## src/rtl/button_debounce_multi.sv

```systemverilog
// button_debounce_multi: N independent push-button channels with synchroniser, debounce,
// press/release pulses, long-press and auto-repeat events. Rev 1.0
`default_nettype none

module button_debounce_multi #(
   parameter int NUM_BTN      = 4,
   parameter int DEBOUNCE_CYC = 500_000,
   parameter int LONG_CYC     = 100_000_000,
   parameter int REPEAT_CYC   = 25_000_000,
   parameter bit ACTIVE_HIGH  = 1'b1
) (
   input  logic               i_clk,
   input  logic               i_reset_n,
   input  logic [NUM_BTN-1:0] i_button,
   output logic [NUM_BTN-1:0] o_level,
   output logic [NUM_BTN-1:0] o_press,
   output logic [NUM_BTN-1:0] o_release,
   output logic [NUM_BTN-1:0] o_long,
   output logic [NUM_BTN-1:0] o_repeat
);

   localparam int DB_W       = $clog2(DEBOUNCE_CYC + 1);
   localparam int HOLD_W     = $clog2(LONG_CYC + 1);
   localparam int REP_W      = (REPEAT_CYC > 0) ? $clog2(REPEAT_CYC + 1) : 1;
   localparam int DB_LAST_I  = DEBOUNCE_CYC - 1;
   localparam int HOLD_LAST_I = LONG_CYC - 1;
   localparam int REP_LAST_I = (REPEAT_CYC > 0) ? REPEAT_CYC - 1 : 0;
   localparam logic [DB_W-1:0]   DB_LAST   = DB_LAST_I[DB_W-1:0];
   localparam logic [HOLD_W-1:0] HOLD_LAST = HOLD_LAST_I[HOLD_W-1:0];
   localparam logic [REP_W-1:0]  REP_LAST  = REP_LAST_I[REP_W-1:0];
   localparam logic              IDLE_PIN  = ACTIVE_HIGH ? 1'b0 : 1'b1;

   typedef enum logic [2:0] {
      S_IDLE       = 3'd0,
      S_PRESS_WAIT = 3'd1,
      S_HELD       = 3'd2,
      S_LONG_HELD  = 3'd3,
      S_REL_WAIT   = 3'd4
   } state_t;

   logic [NUM_BTN-1:0] sync1;
   logic [NUM_BTN-1:0] sync2;
   logic [NUM_BTN-1:0] raw;

   // Reset parks the synchroniser at the released level so a button held through
   // reset is seen as a fresh press once reset lifts.
   always_ff @(posedge i_clk) begin
      if (!i_reset_n) begin
         sync1 <= {NUM_BTN{IDLE_PIN}};
         sync2 <= {NUM_BTN{IDLE_PIN}};
      end else begin
         sync1 <= i_button;
         sync2 <= sync1;
      end
   end

   assign raw = ACTIVE_HIGH ? sync2 : ~sync2;

   for (genvar i = 0; i < NUM_BTN; i++) begin : g_ch
      state_t            state,     state_nx;
      logic [DB_W-1:0]   db_cnt,    db_cnt_nx;
      logic [HOLD_W-1:0] hold_cnt,  hold_cnt_nx;
      logic [REP_W-1:0]  rep_cnt,   rep_cnt_nx;
      logic              long_flag, long_flag_nx;
      logic              level_q,   level_nx;
      logic              press_q,   press_nx;
      logic              rel_q,     rel_nx;
      logic              lng_q,     lng_nx;
      logic              rep_q,     rep_nx;

      always_ff @(posedge i_clk) begin
         if (!i_reset_n) begin
            state     <= S_IDLE;
            db_cnt    <= '0;
            hold_cnt  <= '0;
            rep_cnt   <= '0;
            long_flag <= 1'b0;
            level_q   <= 1'b0;
            press_q   <= 1'b0;
            rel_q     <= 1'b0;
            lng_q     <= 1'b0;
            rep_q     <= 1'b0;
         end else begin
            state     <= state_nx;
            db_cnt    <= db_cnt_nx;
            hold_cnt  <= hold_cnt_nx;
            rep_cnt   <= rep_cnt_nx;
            long_flag <= long_flag_nx;
            level_q   <= level_nx;
            press_q   <= press_nx;
            rel_q     <= rel_nx;
            lng_q     <= lng_nx;
            rep_q     <= rep_nx;
         end
      end

      always_comb begin
         state_nx     = state;
         db_cnt_nx    = db_cnt;
         hold_cnt_nx  = hold_cnt;
         rep_cnt_nx   = rep_cnt;
         long_flag_nx = long_flag;
         level_nx     = level_q;
         press_nx     = 1'b0;
         rel_nx       = 1'b0;
         lng_nx       = 1'b0;
         rep_nx       = 1'b0;
         case (state)
            S_IDLE: begin
               if (raw[i]) begin
                  state_nx  = S_PRESS_WAIT;
                  db_cnt_nx = '0;
               end
            end
            S_PRESS_WAIT: begin
               if (!raw[i]) begin
                  state_nx = S_IDLE;
               end else if (db_cnt == DB_LAST) begin
                  state_nx    = S_HELD;
                  press_nx    = 1'b1;
                  level_nx    = 1'b1;
                  hold_cnt_nx = '0;
               end else begin
                  db_cnt_nx = db_cnt + 1'b1;
               end
            end
            S_HELD: begin
               if (!raw[i]) begin
                  state_nx  = S_REL_WAIT;
                  db_cnt_nx = '0;
               end else if (hold_cnt == HOLD_LAST) begin
                  state_nx     = S_LONG_HELD;
                  lng_nx       = 1'b1;
                  long_flag_nx = 1'b1;
                  rep_cnt_nx   = '0;
               end else begin
                  hold_cnt_nx = hold_cnt + 1'b1;
               end
            end
            S_LONG_HELD: begin
               if (!raw[i]) begin
                  state_nx  = S_REL_WAIT;
                  db_cnt_nx = '0;
               end else if (REPEAT_CYC != 0) begin
                  if (rep_cnt == REP_LAST) begin
                     rep_nx     = 1'b1;
                     rep_cnt_nx = '0;
                  end else begin
                     rep_cnt_nx = rep_cnt + 1'b1;
                  end
               end
            end
            S_REL_WAIT: begin
               // A bounce back to pushed resumes the hold with counters frozen.
               if (raw[i]) begin
                  state_nx = long_flag ? S_LONG_HELD : S_HELD;
               end else if (db_cnt == DB_LAST) begin
                  state_nx     = S_IDLE;
                  rel_nx       = 1'b1;
                  level_nx     = 1'b0;
                  long_flag_nx = 1'b0;
               end else begin
                  db_cnt_nx = db_cnt + 1'b1;
               end
            end
            default: state_nx = S_IDLE;
         endcase
      end

      assign o_level[i]   = level_q;
      assign o_press[i]   = press_q;
      assign o_release[i] = rel_q;
      assign o_long[i]    = lng_q;
      assign o_repeat[i]  = rep_q;
   end

endmodule

`default_nettype wire

```

## config.mk

```make
export PLATFORM = ihp-sg13g2
export DESIGN_NAME = button_debounce_multi
export DESIGN_NICKNAME = d
export VERILOG_FILES = /design/src/rtl/button_debounce_multi.sv
export SDC_FILE = /design/constraint.sdc
export NUM_CORES = 1
export LEC_CHECK = 0
export BUFFER_PORTS_ARGS = -buffer_cell sg13g2_buf_2
export CORE_AREA = 24 24 315 318
export DETAILED_ROUTE_END_ITERATION = 8
export DIE_AREA = 0 0 339 342
export MAX_ROUTING_LAYER = Metal4
export PLACE_DENSITY = 0.7
export SLEW_MARGIN = 20
export SYNTH_ARGS = -nofsm -noshare
export SYNTH_HDL_FRONTEND = slang
export SYNTH_SLANG_ARGS = --single-unit
```

## constraint.sdc

```tcl
create_clock -name i_clk -period 1.71 [get_ports i_clk]
set_input_delay 0.0855 -clock i_clk [delete_from_list [all_inputs] [get_ports i_clk]]
set_output_delay 0.0855 -clock i_clk [all_outputs]
set_load 0.03 [all_outputs]
```

==> impl_metrics.ini, run 1 <==
[run_status]
status = completed

[global_route]
grt_overflow = 0
antenna_found_initial = 0
grt_pass1_wl_mm = 99.2
grt_pass1_vias = 16700
grt_usage = 0.0915
grt_start_max_net_pins = 9

[critical_path]
crit_type = register to register
startpoint_type = register
reg2reg_depth = 8
reg2reg_from = g_ch[2].hold_cnt[2]$_SDFFE_PN0P_
cp-end-kind = register
worstPathRequired_ns = 1.86
r2r_slack_ns = 0.1
path_max_fanout = 8
reg2reg_to = g_ch[2].rep_cnt[7]$_SDFFE_PN0P_
critPathArrivalTime_ns = 1.76

[clock_network]
clockBufferDepth = 3
clk_pin_slew_ns = 0.02
htree_levels = 3
cts_inserted_buffers = 50
cts_sinks = 328
clk-insertion-delay-late_ns = 0.28
cts_tree = built
root_buffer = buf_16

[timing]
fmax_mhz = 621
period_minus_slack_ns = 1.61
slew_viol_final = 0
finalCritPeriodShare = 0.942
relSlewSlack = 0.826
drv_fanout = 0
fin_hold_ws_ns = 0.186
tightest_slew_ns = 0.435
finalSetupViolCount = 0
hold_viol_final = 0
finalClockSkew_ns = 0.00556

[final_layout]
drive_gt1_frac = 0.0551
multi_input_area_um2 = 16900
n_antenna_cell = 0
finish.utilization = 0.479
final_cells = 2741
area_growth_pct = 10.1
seq_area_um2 = 16100
nets = 2742
fillCellCount = 4904

[routing]
detail-route-antenna-nets = 0
vias_per_cell = 6.13
drt-initial-drc-count = 834
first_pass_iters = 4
vias = 16800
routed_wl_mm = 59.5
wl_per_cell_um = 21.7
drc = 0

[pwr]
p_per_area_nw_per_um2 = 443
clockPowerShare = 0.402
p_leak_uw = 2.94
pwr-share-seq = 0.581
swShare = 0.146
p_sw_uw = 2630
combPwrFrac = 0.018
internal_power_uw = 15300
power_uw = 18000
vdd_drop_max_uv = 8000

[logic_synthesis]
synth_top_cells_by_count = dfrbpq_1, buf_1, a21oi_1
synthTopCellsByArea = dfrbpq_1, a21oi_1, o21ai_1, buf_1, nor2_1
ys.warnings.count = 1
ys_dominant_reg_cell = dfrbpq_1
yosys_register_bits = 328
syn_area_um2 = 36800
seq_area_frac_synth = 0.436
synth_top_area_share = 0.436
synth_cell_types = 36
syn_inst = 2497
yosysMostFrequentCell = dfrbpq_1
yosysTopAreaCell = dfrbpq_1
avgSynthCellArea_um2 = 14.8

[die]
die_x_um = 339
core_area_um2 = 84700
die_h_um = 342
tap_cells = 0
ioPinCount = 26
rows = 77
die-area_um2 = 116000
start_util = 0.435

[min_path]
min_to = g_ch[0].long_flag$_SDFFE_PN0P_
hp-class = input pin to register
min_path_cells = 3
worstHoldStart = i_reset_n

[job]
drv_cap = 0

[placed_design]
place_congestion = 0.583
dp_hpwl_mm = 44.7
place_inst = 2664
port_buffers = 25
==> cells by family (layout without fill, tap and decap cells) <==
group	count (synthesis)	after routing	share of synthesized area
AND/OR/NAND/NOR	1084	1084	0.287
buffers and inverters	500	417	0.108
AO/OA/AOI/OAI	478	478	0.123
flip-flops	328	328	0.436
XOR/XNOR	69	69	0.0272
multiplexers	37	37	0.0182
other	1	328	0.000197
==> repair_timing <==
item	CTS	global route
setup endpoints to repair	1	128
hold buffers	4	0
setup buffers	0	16
resized for setup	1	12
endpoints found under the hold margin	4	0
pin swaps	0	11
==> flip-flops by register name, indices dropped and copies added (netlist names) <==
register	flops
g_ch.db_cnt	76
g_ch.hold_cnt	108
g_ch.level_q	4
g_ch.lng_q	4
g_ch.long_flag	4
g_ch.press_q	4
g_ch.rel_q	4
g_ch.rep_cnt	100
g_ch.rep_q	4
g_ch.state	12
raw	4
sync1	4
==> worst max-delay path by stage <==
stage	start	end	slack [ns]	depth (start not counted)
2_1_floorplan	g_ch[2].hold_cnt[2]$_SDFFE_PN0P_	g_ch[2].rep_cnt[20]$_SDFFE_PN0P_	0.23	12
3_3_place_gp	g_ch[2].db_cnt[9]$_SDFFE_PN0P_	g_ch[2].db_cnt[10]$_SDFFE_PN0P_	0.08	8
3_5_place_dp	g_ch[2].hold_cnt[1]$_SDFFE_PN0P_	g_ch[2].hold_cnt[3]$_SDFFE_PN0P_	0.05	7
4_1_cts	g_ch[2].db_cnt[9]$_SDFFE_PN0P_	g_ch[2].db_cnt[8]$_SDFFE_PN0P_	0.05	8
5_1_grt	g_ch[3].db_cnt[5]$_SDFFE_PN0P_	g_ch[3].db_cnt[3]$_SDFFE_PN0P_	-0.03	8
6_report	g_ch[2].hold_cnt[2]$_SDFFE_PN0P_	g_ch[2].rep_cnt[7]$_SDFFE_PN0P_	0.1	8
==> power by group through the flow <==
stage | Clock [µW] | Combinational (µW) | Sequential, µW
floorplan | 0 | 238 | 10500
global placement | 0 | 294 | 10500
detailed placement | 0 | 299 | 10500
CTS | 7340 | 306 | 10400
global route | 7650 | 365 | 10400
finish | 7220 | 315 | 10400
==> critical path, cell delays in order (launching register included) <==
cell,delay [ns]
dfrbpq_1,0.22
and4_1,0.23
nand4_1,0.18
nor4_1,0.18
buf_2,0.18
o21ai_1,0.09
buf_1,0.16
or3_1,0.16
a21oi_1,0.08
==> cells in the final DEF (no fill, tap or decap), drive strengths merged, types with 41 or more instances in the layout <==
master | Yosys | final
dfrbpq | 328 | 328
tiehi | 1 | 328
buf | 390 | 303
a21oi | 219 | 219
nor2 | 208 | 208
o21ai | 202 | 202
nand2 | 135 | 135
nand3 | 115 | 115
or3 | 111 | 111
inv | 110 | 110
nand4 | 101 | 101
and2 | 91 | 91
nor3 | 77 | 77
xnor2 | 57 | 57
nor4 | 42 | 42
and4 | 41 | 41
==> cell type report <==
cell class | instances | area share
tie | 328 | 0.0587
inverter | 110 | 0.0148
multi-input combinational | 1668 | 0.416
clock buffer | 57 | 0.0637
sequential | 328 | 0.396
timing repair buffer | 250 | 0.0510
==> per-layer routing <==
layer,part of all wire,up-vias,global-route usage,routed length [µm]
Metal4,0.029,0,0.000548,1750
Metal1,-,8908,-,-
Metal5,0,-,-,0
Metal2,0.55,7533,0.170,32700
Metal3,0.42,372,0.101,25100
==> metrics by stage <==
| stage | setup WS, ns | TNS (ns) | cell area (µm²) |
|---|---|---|---|
| 6_report | 0.0999 | 0 | 40600 |
| 4_1_cts | 0.0465 | 0 | 40400 |
| 3_3_place_gp | 0.0806 | 0 | 37700 |
| 2_1_floorplan | 0.227 | 0 | 39200 |
| 3_5_place_dp | 0.0456 | 0 | 37700 |
| 5_1_grt | -0.0270 | -0.0761 | 40600 |
Power figures use the tool's default switching activity.
==> run 2: changes to the inputs <==
--- a/config.mk
+++ b/config.mk
@@ -10,7 +10,7 @@
 export DETAILED_ROUTE_END_ITERATION = 8
 export DIE_AREA = 0 0 339 342
 export MAX_ROUTING_LAYER = Metal4
-export PLACE_DENSITY = 0.7
+export PLACE_DENSITY = 0.61
 export SLEW_MARGIN = 20
 export SYNTH_ARGS = -nofsm -noshare
 export SYNTH_HDL_FRONTEND = slang
==> run 2 against run 1 <==
  * Utilization grew 0.094 points
  * Clock skew shrank 0.0016 ns
  * First-iteration DRC count fell by 11%
  * Fmax hardly changed
  * Non-clock buffer count up 14
  * Count of clock-buffer cells in the layout did not move
  * Largest power group unchanged
  * Highest routed layer unchanged
==> impl_metrics.ini, run 2 (synthesis gave the netlist of run 1 again) <==
[timing]
finalSetupViolCount = 0
finalClockSkew_ns = 0.00399
finalCritPeriodShare = 0.941
period_minus_slack_ns = 1.61
fin_hold_ws_ns = 0.0778
hold_viol_final = 0
slew_viol_final = 0
fmax_mhz = 621
setup_slack_ns = 0.101
relSlewSlack = 0.853
tightest_slew_ns = 0.370
drv_fanout = 0
tns_ns = 0

[final_layout]
n_antenna_cell = 0
top_register = g_ch.hold_cnt
top_regs = g_ch.hold_cnt x108, g_ch.rep_cnt x100, g_ch.db_cnt x76
final_cells = 2755
layout_commonest_cell = tiehi
mostFrequentLayoutCells = tiehi, dfrbpq_1, a21oi_1
area_growth_pct = 10.3
nets = 2756
largest_reg_flops = 108
drive_gt1_frac = 0.0526

[clock_network]
clk_pin_slew_ns = 0.03
root_buffer = buf_16
cts_inserted_buffers = 50
clk-insertion-delay-late_ns = 0.28
cts_tree = built
cts_sinks = 328
clockBufferDepth = 3
htree_levels = 3

[run_status]
status = completed

[critical_path]
reg2reg_depth = 9
crit_path_frequent_cell = buf_1
startpoint_type = register
crit_type = register to register
path_cells = and4_2 -> and2_1 -> nand4_1 -> buf_1 -> buf_1 -> buf_2 -> a21oi_1 -> xnor2_1 -> nor2_1
path_max_fanout = 8
critPathArrivalTime_ns = 1.77
max_stage_delay_ns = 0.24
worstPathRequired_ns = 1.87
cp-end-kind = register
cpMaxStageDelayCell = dfrbpq_1

[die]
rows = 77
tap_cells = 0
core_area_um2 = 84700
die_h_um = 342
ioPinCount = 26
die_x_um = 339
start_util = 0.435
die-area_um2 = 116000

[routing]
vias_per_cell = 6.04
metal3_wirelength_mm = 25.5
wl_metal4_mm = 1.30
vias = 16600
detail-route-antenna-nets = 0
first_pass_iters = 4
wl_per_cell_um = 21.4
drc = 0
drt-initial-drc-count = 743
routed_wl_mm = 58.9
metal2_length_mm = 32.1

[job]
drv_cap = 0

[global_route]
grt_overflow = 0
grt_pass1_vias = 16400
grt_pass1_wl_mm = 97.9
grt_usage = 0.0904
antenna_found_initial = 0
grt_start_max_net_pins = 9

[placed_design]
place_inst = 2679
place_congestion = 0.582
dpl_worst_slack_ns = 0.0102
dp_hpwl_mm = 44.3
port_buffers = 25

[pwr]
p_per_area_nw_per_um2 = 442
vdd_drop_max_uv = 9130
p_leak_uw = 2.91

[min_path]
min_path_cells = 2
hp-class = input pin to register
## run 2: timing repair
action / in CTS / in global routing
gates resized for setup: 0 / 11
hold buffers: 4 / 0
hold endpoints to repair: 4 / 0
setup buffers: 2 / 13
pin swaps: 0 / 12
setup endpoints to repair: 1 / 88
## run 2: critical path, delay by kind of cell (launching register included)
family,cells,cell delay [ns]
and+or+nand+nor,4,0.61
buffers and inverters,3,0.43
DFF,1,0.24
AOI/OAI and AO/OA,1,0.11
xor gates and xnor gates,1,0.11
## run 2: cell type report
type | count | area, µm²
fillers | 5019 | 44000
multi-input cells | 1668 | 16900
flip-flops and latches | 328 | 16100
clock buffers | 57 | 2590
tie cells | 328 | 2380
repair buffers | 264 | 2150
inverters | 110 | 599
## run 2: path summary, 6_finish.rpt
kind / start / endpoint / slack (ns)
hold reg to reg: sync1[1]$_SDFF_PN0_ / raw[1]$_SDFF_PN0_ / 0.26
hold / removal: i_reset_n / g_ch[2].press_q$_SDFF_PN0_ / 0.08
setup / recovery: g_ch[0].hold_cnt[1]$_SDFFE_PN0P_ / g_ch[0].rep_cnt[16]$_SDFFE_PN0P_ / 0.10
setup reg to reg: g_ch[0].hold_cnt[1]$_SDFFE_PN0P_ / g_ch[0].rep_cnt[16]$_SDFFE_PN0P_ / 0.10
## run 2: power breakdown
group | internal [µW] | switching, µW
clock | 4840 | 2370
sequential | 10400 | 11.1
combinational | 72.6 | 240
total | 15300 | 2620
## run 2: metrics by stage
step	instance area [µm²]	power [µW]	util
floorplan	39200	10700	-
global placement	37800	10800	0.446
detailed placement	37800	10800	0.446
CTS	40500	18100	0.478
global route	40600	18500	0.480
finish	40600	18000	0.480
## run 2: metal layers
layer   global-route usage  part of all wire  vias to the layer above
Metal2               0.165              0.55                     7430
Metal3               0.102              0.43                      294
Metal5                   -                 0                        -
Metal1                   -                 -                     8924
Metal4            0.000439             0.022                        0
==> run 3: changes to the inputs <==
--- a/config.mk
+++ b/config.mk
@@ -6,9 +6,9 @@
 export NUM_CORES = 1
 export LEC_CHECK = 0
 export BUFFER_PORTS_ARGS = -buffer_cell sg13g2_buf_2
-export CORE_AREA = 24 24 315 318
+export CORE_AREA = 24 24 244 411
 export DETAILED_ROUTE_END_ITERATION = 8
-export DIE_AREA = 0 0 339 342
+export DIE_AREA = 0 0 268 435
 export MAX_ROUTING_LAYER = Metal4
 export PLACE_DENSITY = 0.61
 export SLEW_MARGIN = 20
==> run 3 against run 2 <==
  * Count of clock-buffer cells in the layout unchanged
  * Cell area up 0.35%
  * Cell count rose by 0.44%
  * Largest cell class unchanged
  * Largest power group unchanged
  * Clock skew rose by 0.0054 ns
  * Combinational power is 4% higher
  * Clock power about the same
  * Worst hold slack lost 0.016 ns
  * Die area up 0.55%
==> impl_metrics.ini, run 3 (synthesis gave the netlist of run 1 again) <==
[run_status]
status = completed

[pwr]
p_per_area_nw_per_um2 = 441
vdd_drop_max_uv = 20500
power_uw = 18000
p_leak_uw = 2.85

[timing]
rsz0062_at_grt = yes
fmax_mhz = 618
finalClockSkew_ns = 0.00941
relSlewSlack = 0.864
drv_fanout = 0
hold_viol_final = 0
finalCritPeriodShare = 0.946
slew_viol_final = 0
finalSetupViolCount = 0
tightest_slew_ns = 0.340
period_minus_slack_ns = 1.62

[final_layout]
drive_gt1_frac = 0.0560
area_growth_pct = 10.7
largest_reg_flops = 108
mostFrequentLayoutCells = dfrbpq_1, tiehi, a21oi_1
nets = 2768
n_antenna_cell = 0
finish.utilization = 0.486
top_regs = g_ch.hold_cnt x108, g_ch.rep_cnt x100, g_ch.db_cnt x76
stdcell_area_um2 = 40800
top_register = g_ch.hold_cnt
fillCellCount = 4986
final_cells = 2767

[routing]
drt-initial-drc-count = 939
first_pass_iters = 5
routed_wl_mm = 62.4
drc = 0
wl_per_cell_um = 22.6
wl_metal4_mm = 2.20
detail-route-antenna-nets = 0
metal2_length_mm = 37.7
vias_per_cell = 6.15
metal3_wirelength_mm = 22.5
vias = 17000

[die]
core_area_um2 = 83900
start_util = 0.439
die-area_um2 = 117000
ioPinCount = 26
die_h_um = 435
rows = 101
tap_cells = 0
die_x_um = 268

[clock_network]
clk-insertion-delay-late_ns = 0.28
htree_levels = 3
root_buffer = buf_16
cts_inserted_buffers = 50
clk_pin_slew_ns = 0.02
cts_tree = built
cts_sinks = 328
clockBufferDepth = 3

[critical_path]
cp-end-kind = register
path_max_fanout = 8
critPathArrivalTime_ns = 1.77
startpoint_type = register
crit_type = register to register
r2r_slack_ns = 0.09
worstPathRequired_ns = 1.86
reg2reg_depth = 9

[placed_design]
dp_hpwl_mm = 47.9
place_inst = 2690
dpl_cell_area_um2 = 37900
port_buffers = 25
place_congestion = 0.581

[min_path]
hp-class = input pin to register
min_path_cells = 2

[global_route]
grt_overflow = 0
grt_pass1_wl_mm = 102
grt_pass1_vias = 16300
grt_start_max_net_pins = 9
grt_usage = 0.0965
antenna_found_initial = 0

[job]
drv_cap = 0
==> run 3: cell count changes in the layout (fill, tap and decap cells not counted), sizes merged <==
cell	change
buf	+12
==> run 3: path summary, 6_finish.rpt <==
check / start / end
setup / recovery: g_ch[0].hold_cnt[0]$_SDFFE_PN0P_ / g_ch[0].hold_cnt[23]$_SDFFE_PN0P_
hold / removal: i_reset_n / g_ch[2].press_q$_SDFF_PN0_
setup reg to reg: g_ch[0].hold_cnt[0]$_SDFFE_PN0P_ / g_ch[0].hold_cnt[23]$_SDFFE_PN0P_
hold reg to reg: sync1[2]$_SDFF_PN0_ / raw[2]$_SDFF_PN0_
==> run 3: cell type report <==
type	instances	area, µm²	share of cell area
Timing Repair Buffer	276	2280	0.0558
Tie cell	328	2380	0.0584
Multi-Input combinational cell	1668	16900	0.414
Inverter	110	599	0.0147
Clock buffer	57	2590	0.0634
Sequential cell	328	16100	0.394
==> run 3: stage by stage <==
| stage | worst slack (ns) | hold WS [ns] | setup TNS, ns |
|---|---|---|---|
| 2_1_floorplan | 0.227 | 0.177 | 0 |
| 3_3_place_gp | 0.0368 | 0.245 | 0 |
| 3_5_place_dp | 0.00597 | 0.253 | 0 |
| 4_1_cts | 0.0210 | 0.0255 | 0 |
| 5_1_grt | -0.0253 | 0.0262 | -0.0684 |
| 6_report | 0.0920 | 0.0622 | 0 |
==> run 3: power breakdown <==
group	internal, µW	switching [µW]	total (µW)
sequential	10400	12.0	10400
combinational	80.3	246	326
clock	4840	2380	7230
==> run 3: repair_timing <==
item	in CTS	in global routing
resized for setup	0	19
setup endpoints to repair	4	111
setup buffers	2	14
pin swaps	1	11
hold endpoints to repair	4	0
hold buffers	4	0
==> run 3: worst max-delay path: stages, from the launching register on <==
cell and delay (ns):
dfrbpq_1 0.23, buf_1 0.12, and4_2 0.21, and2_1 0.13
nand4_1 0.17, a21oi_1 0.19, buf_2 0.16, buf_1 0.10
a22oi_1 0.07, o21ai_1 0.10
==> run 3: routing by layer <==
layer   vias to the layer above  global-route usage  part of all wire
Metal4                        0             0.00139             0.035
Metal5                        -                   -                 0
Metal2                     7660               0.201              0.60
Metal3                      389              0.0889              0.36
Metal1                     8975                   -                 -
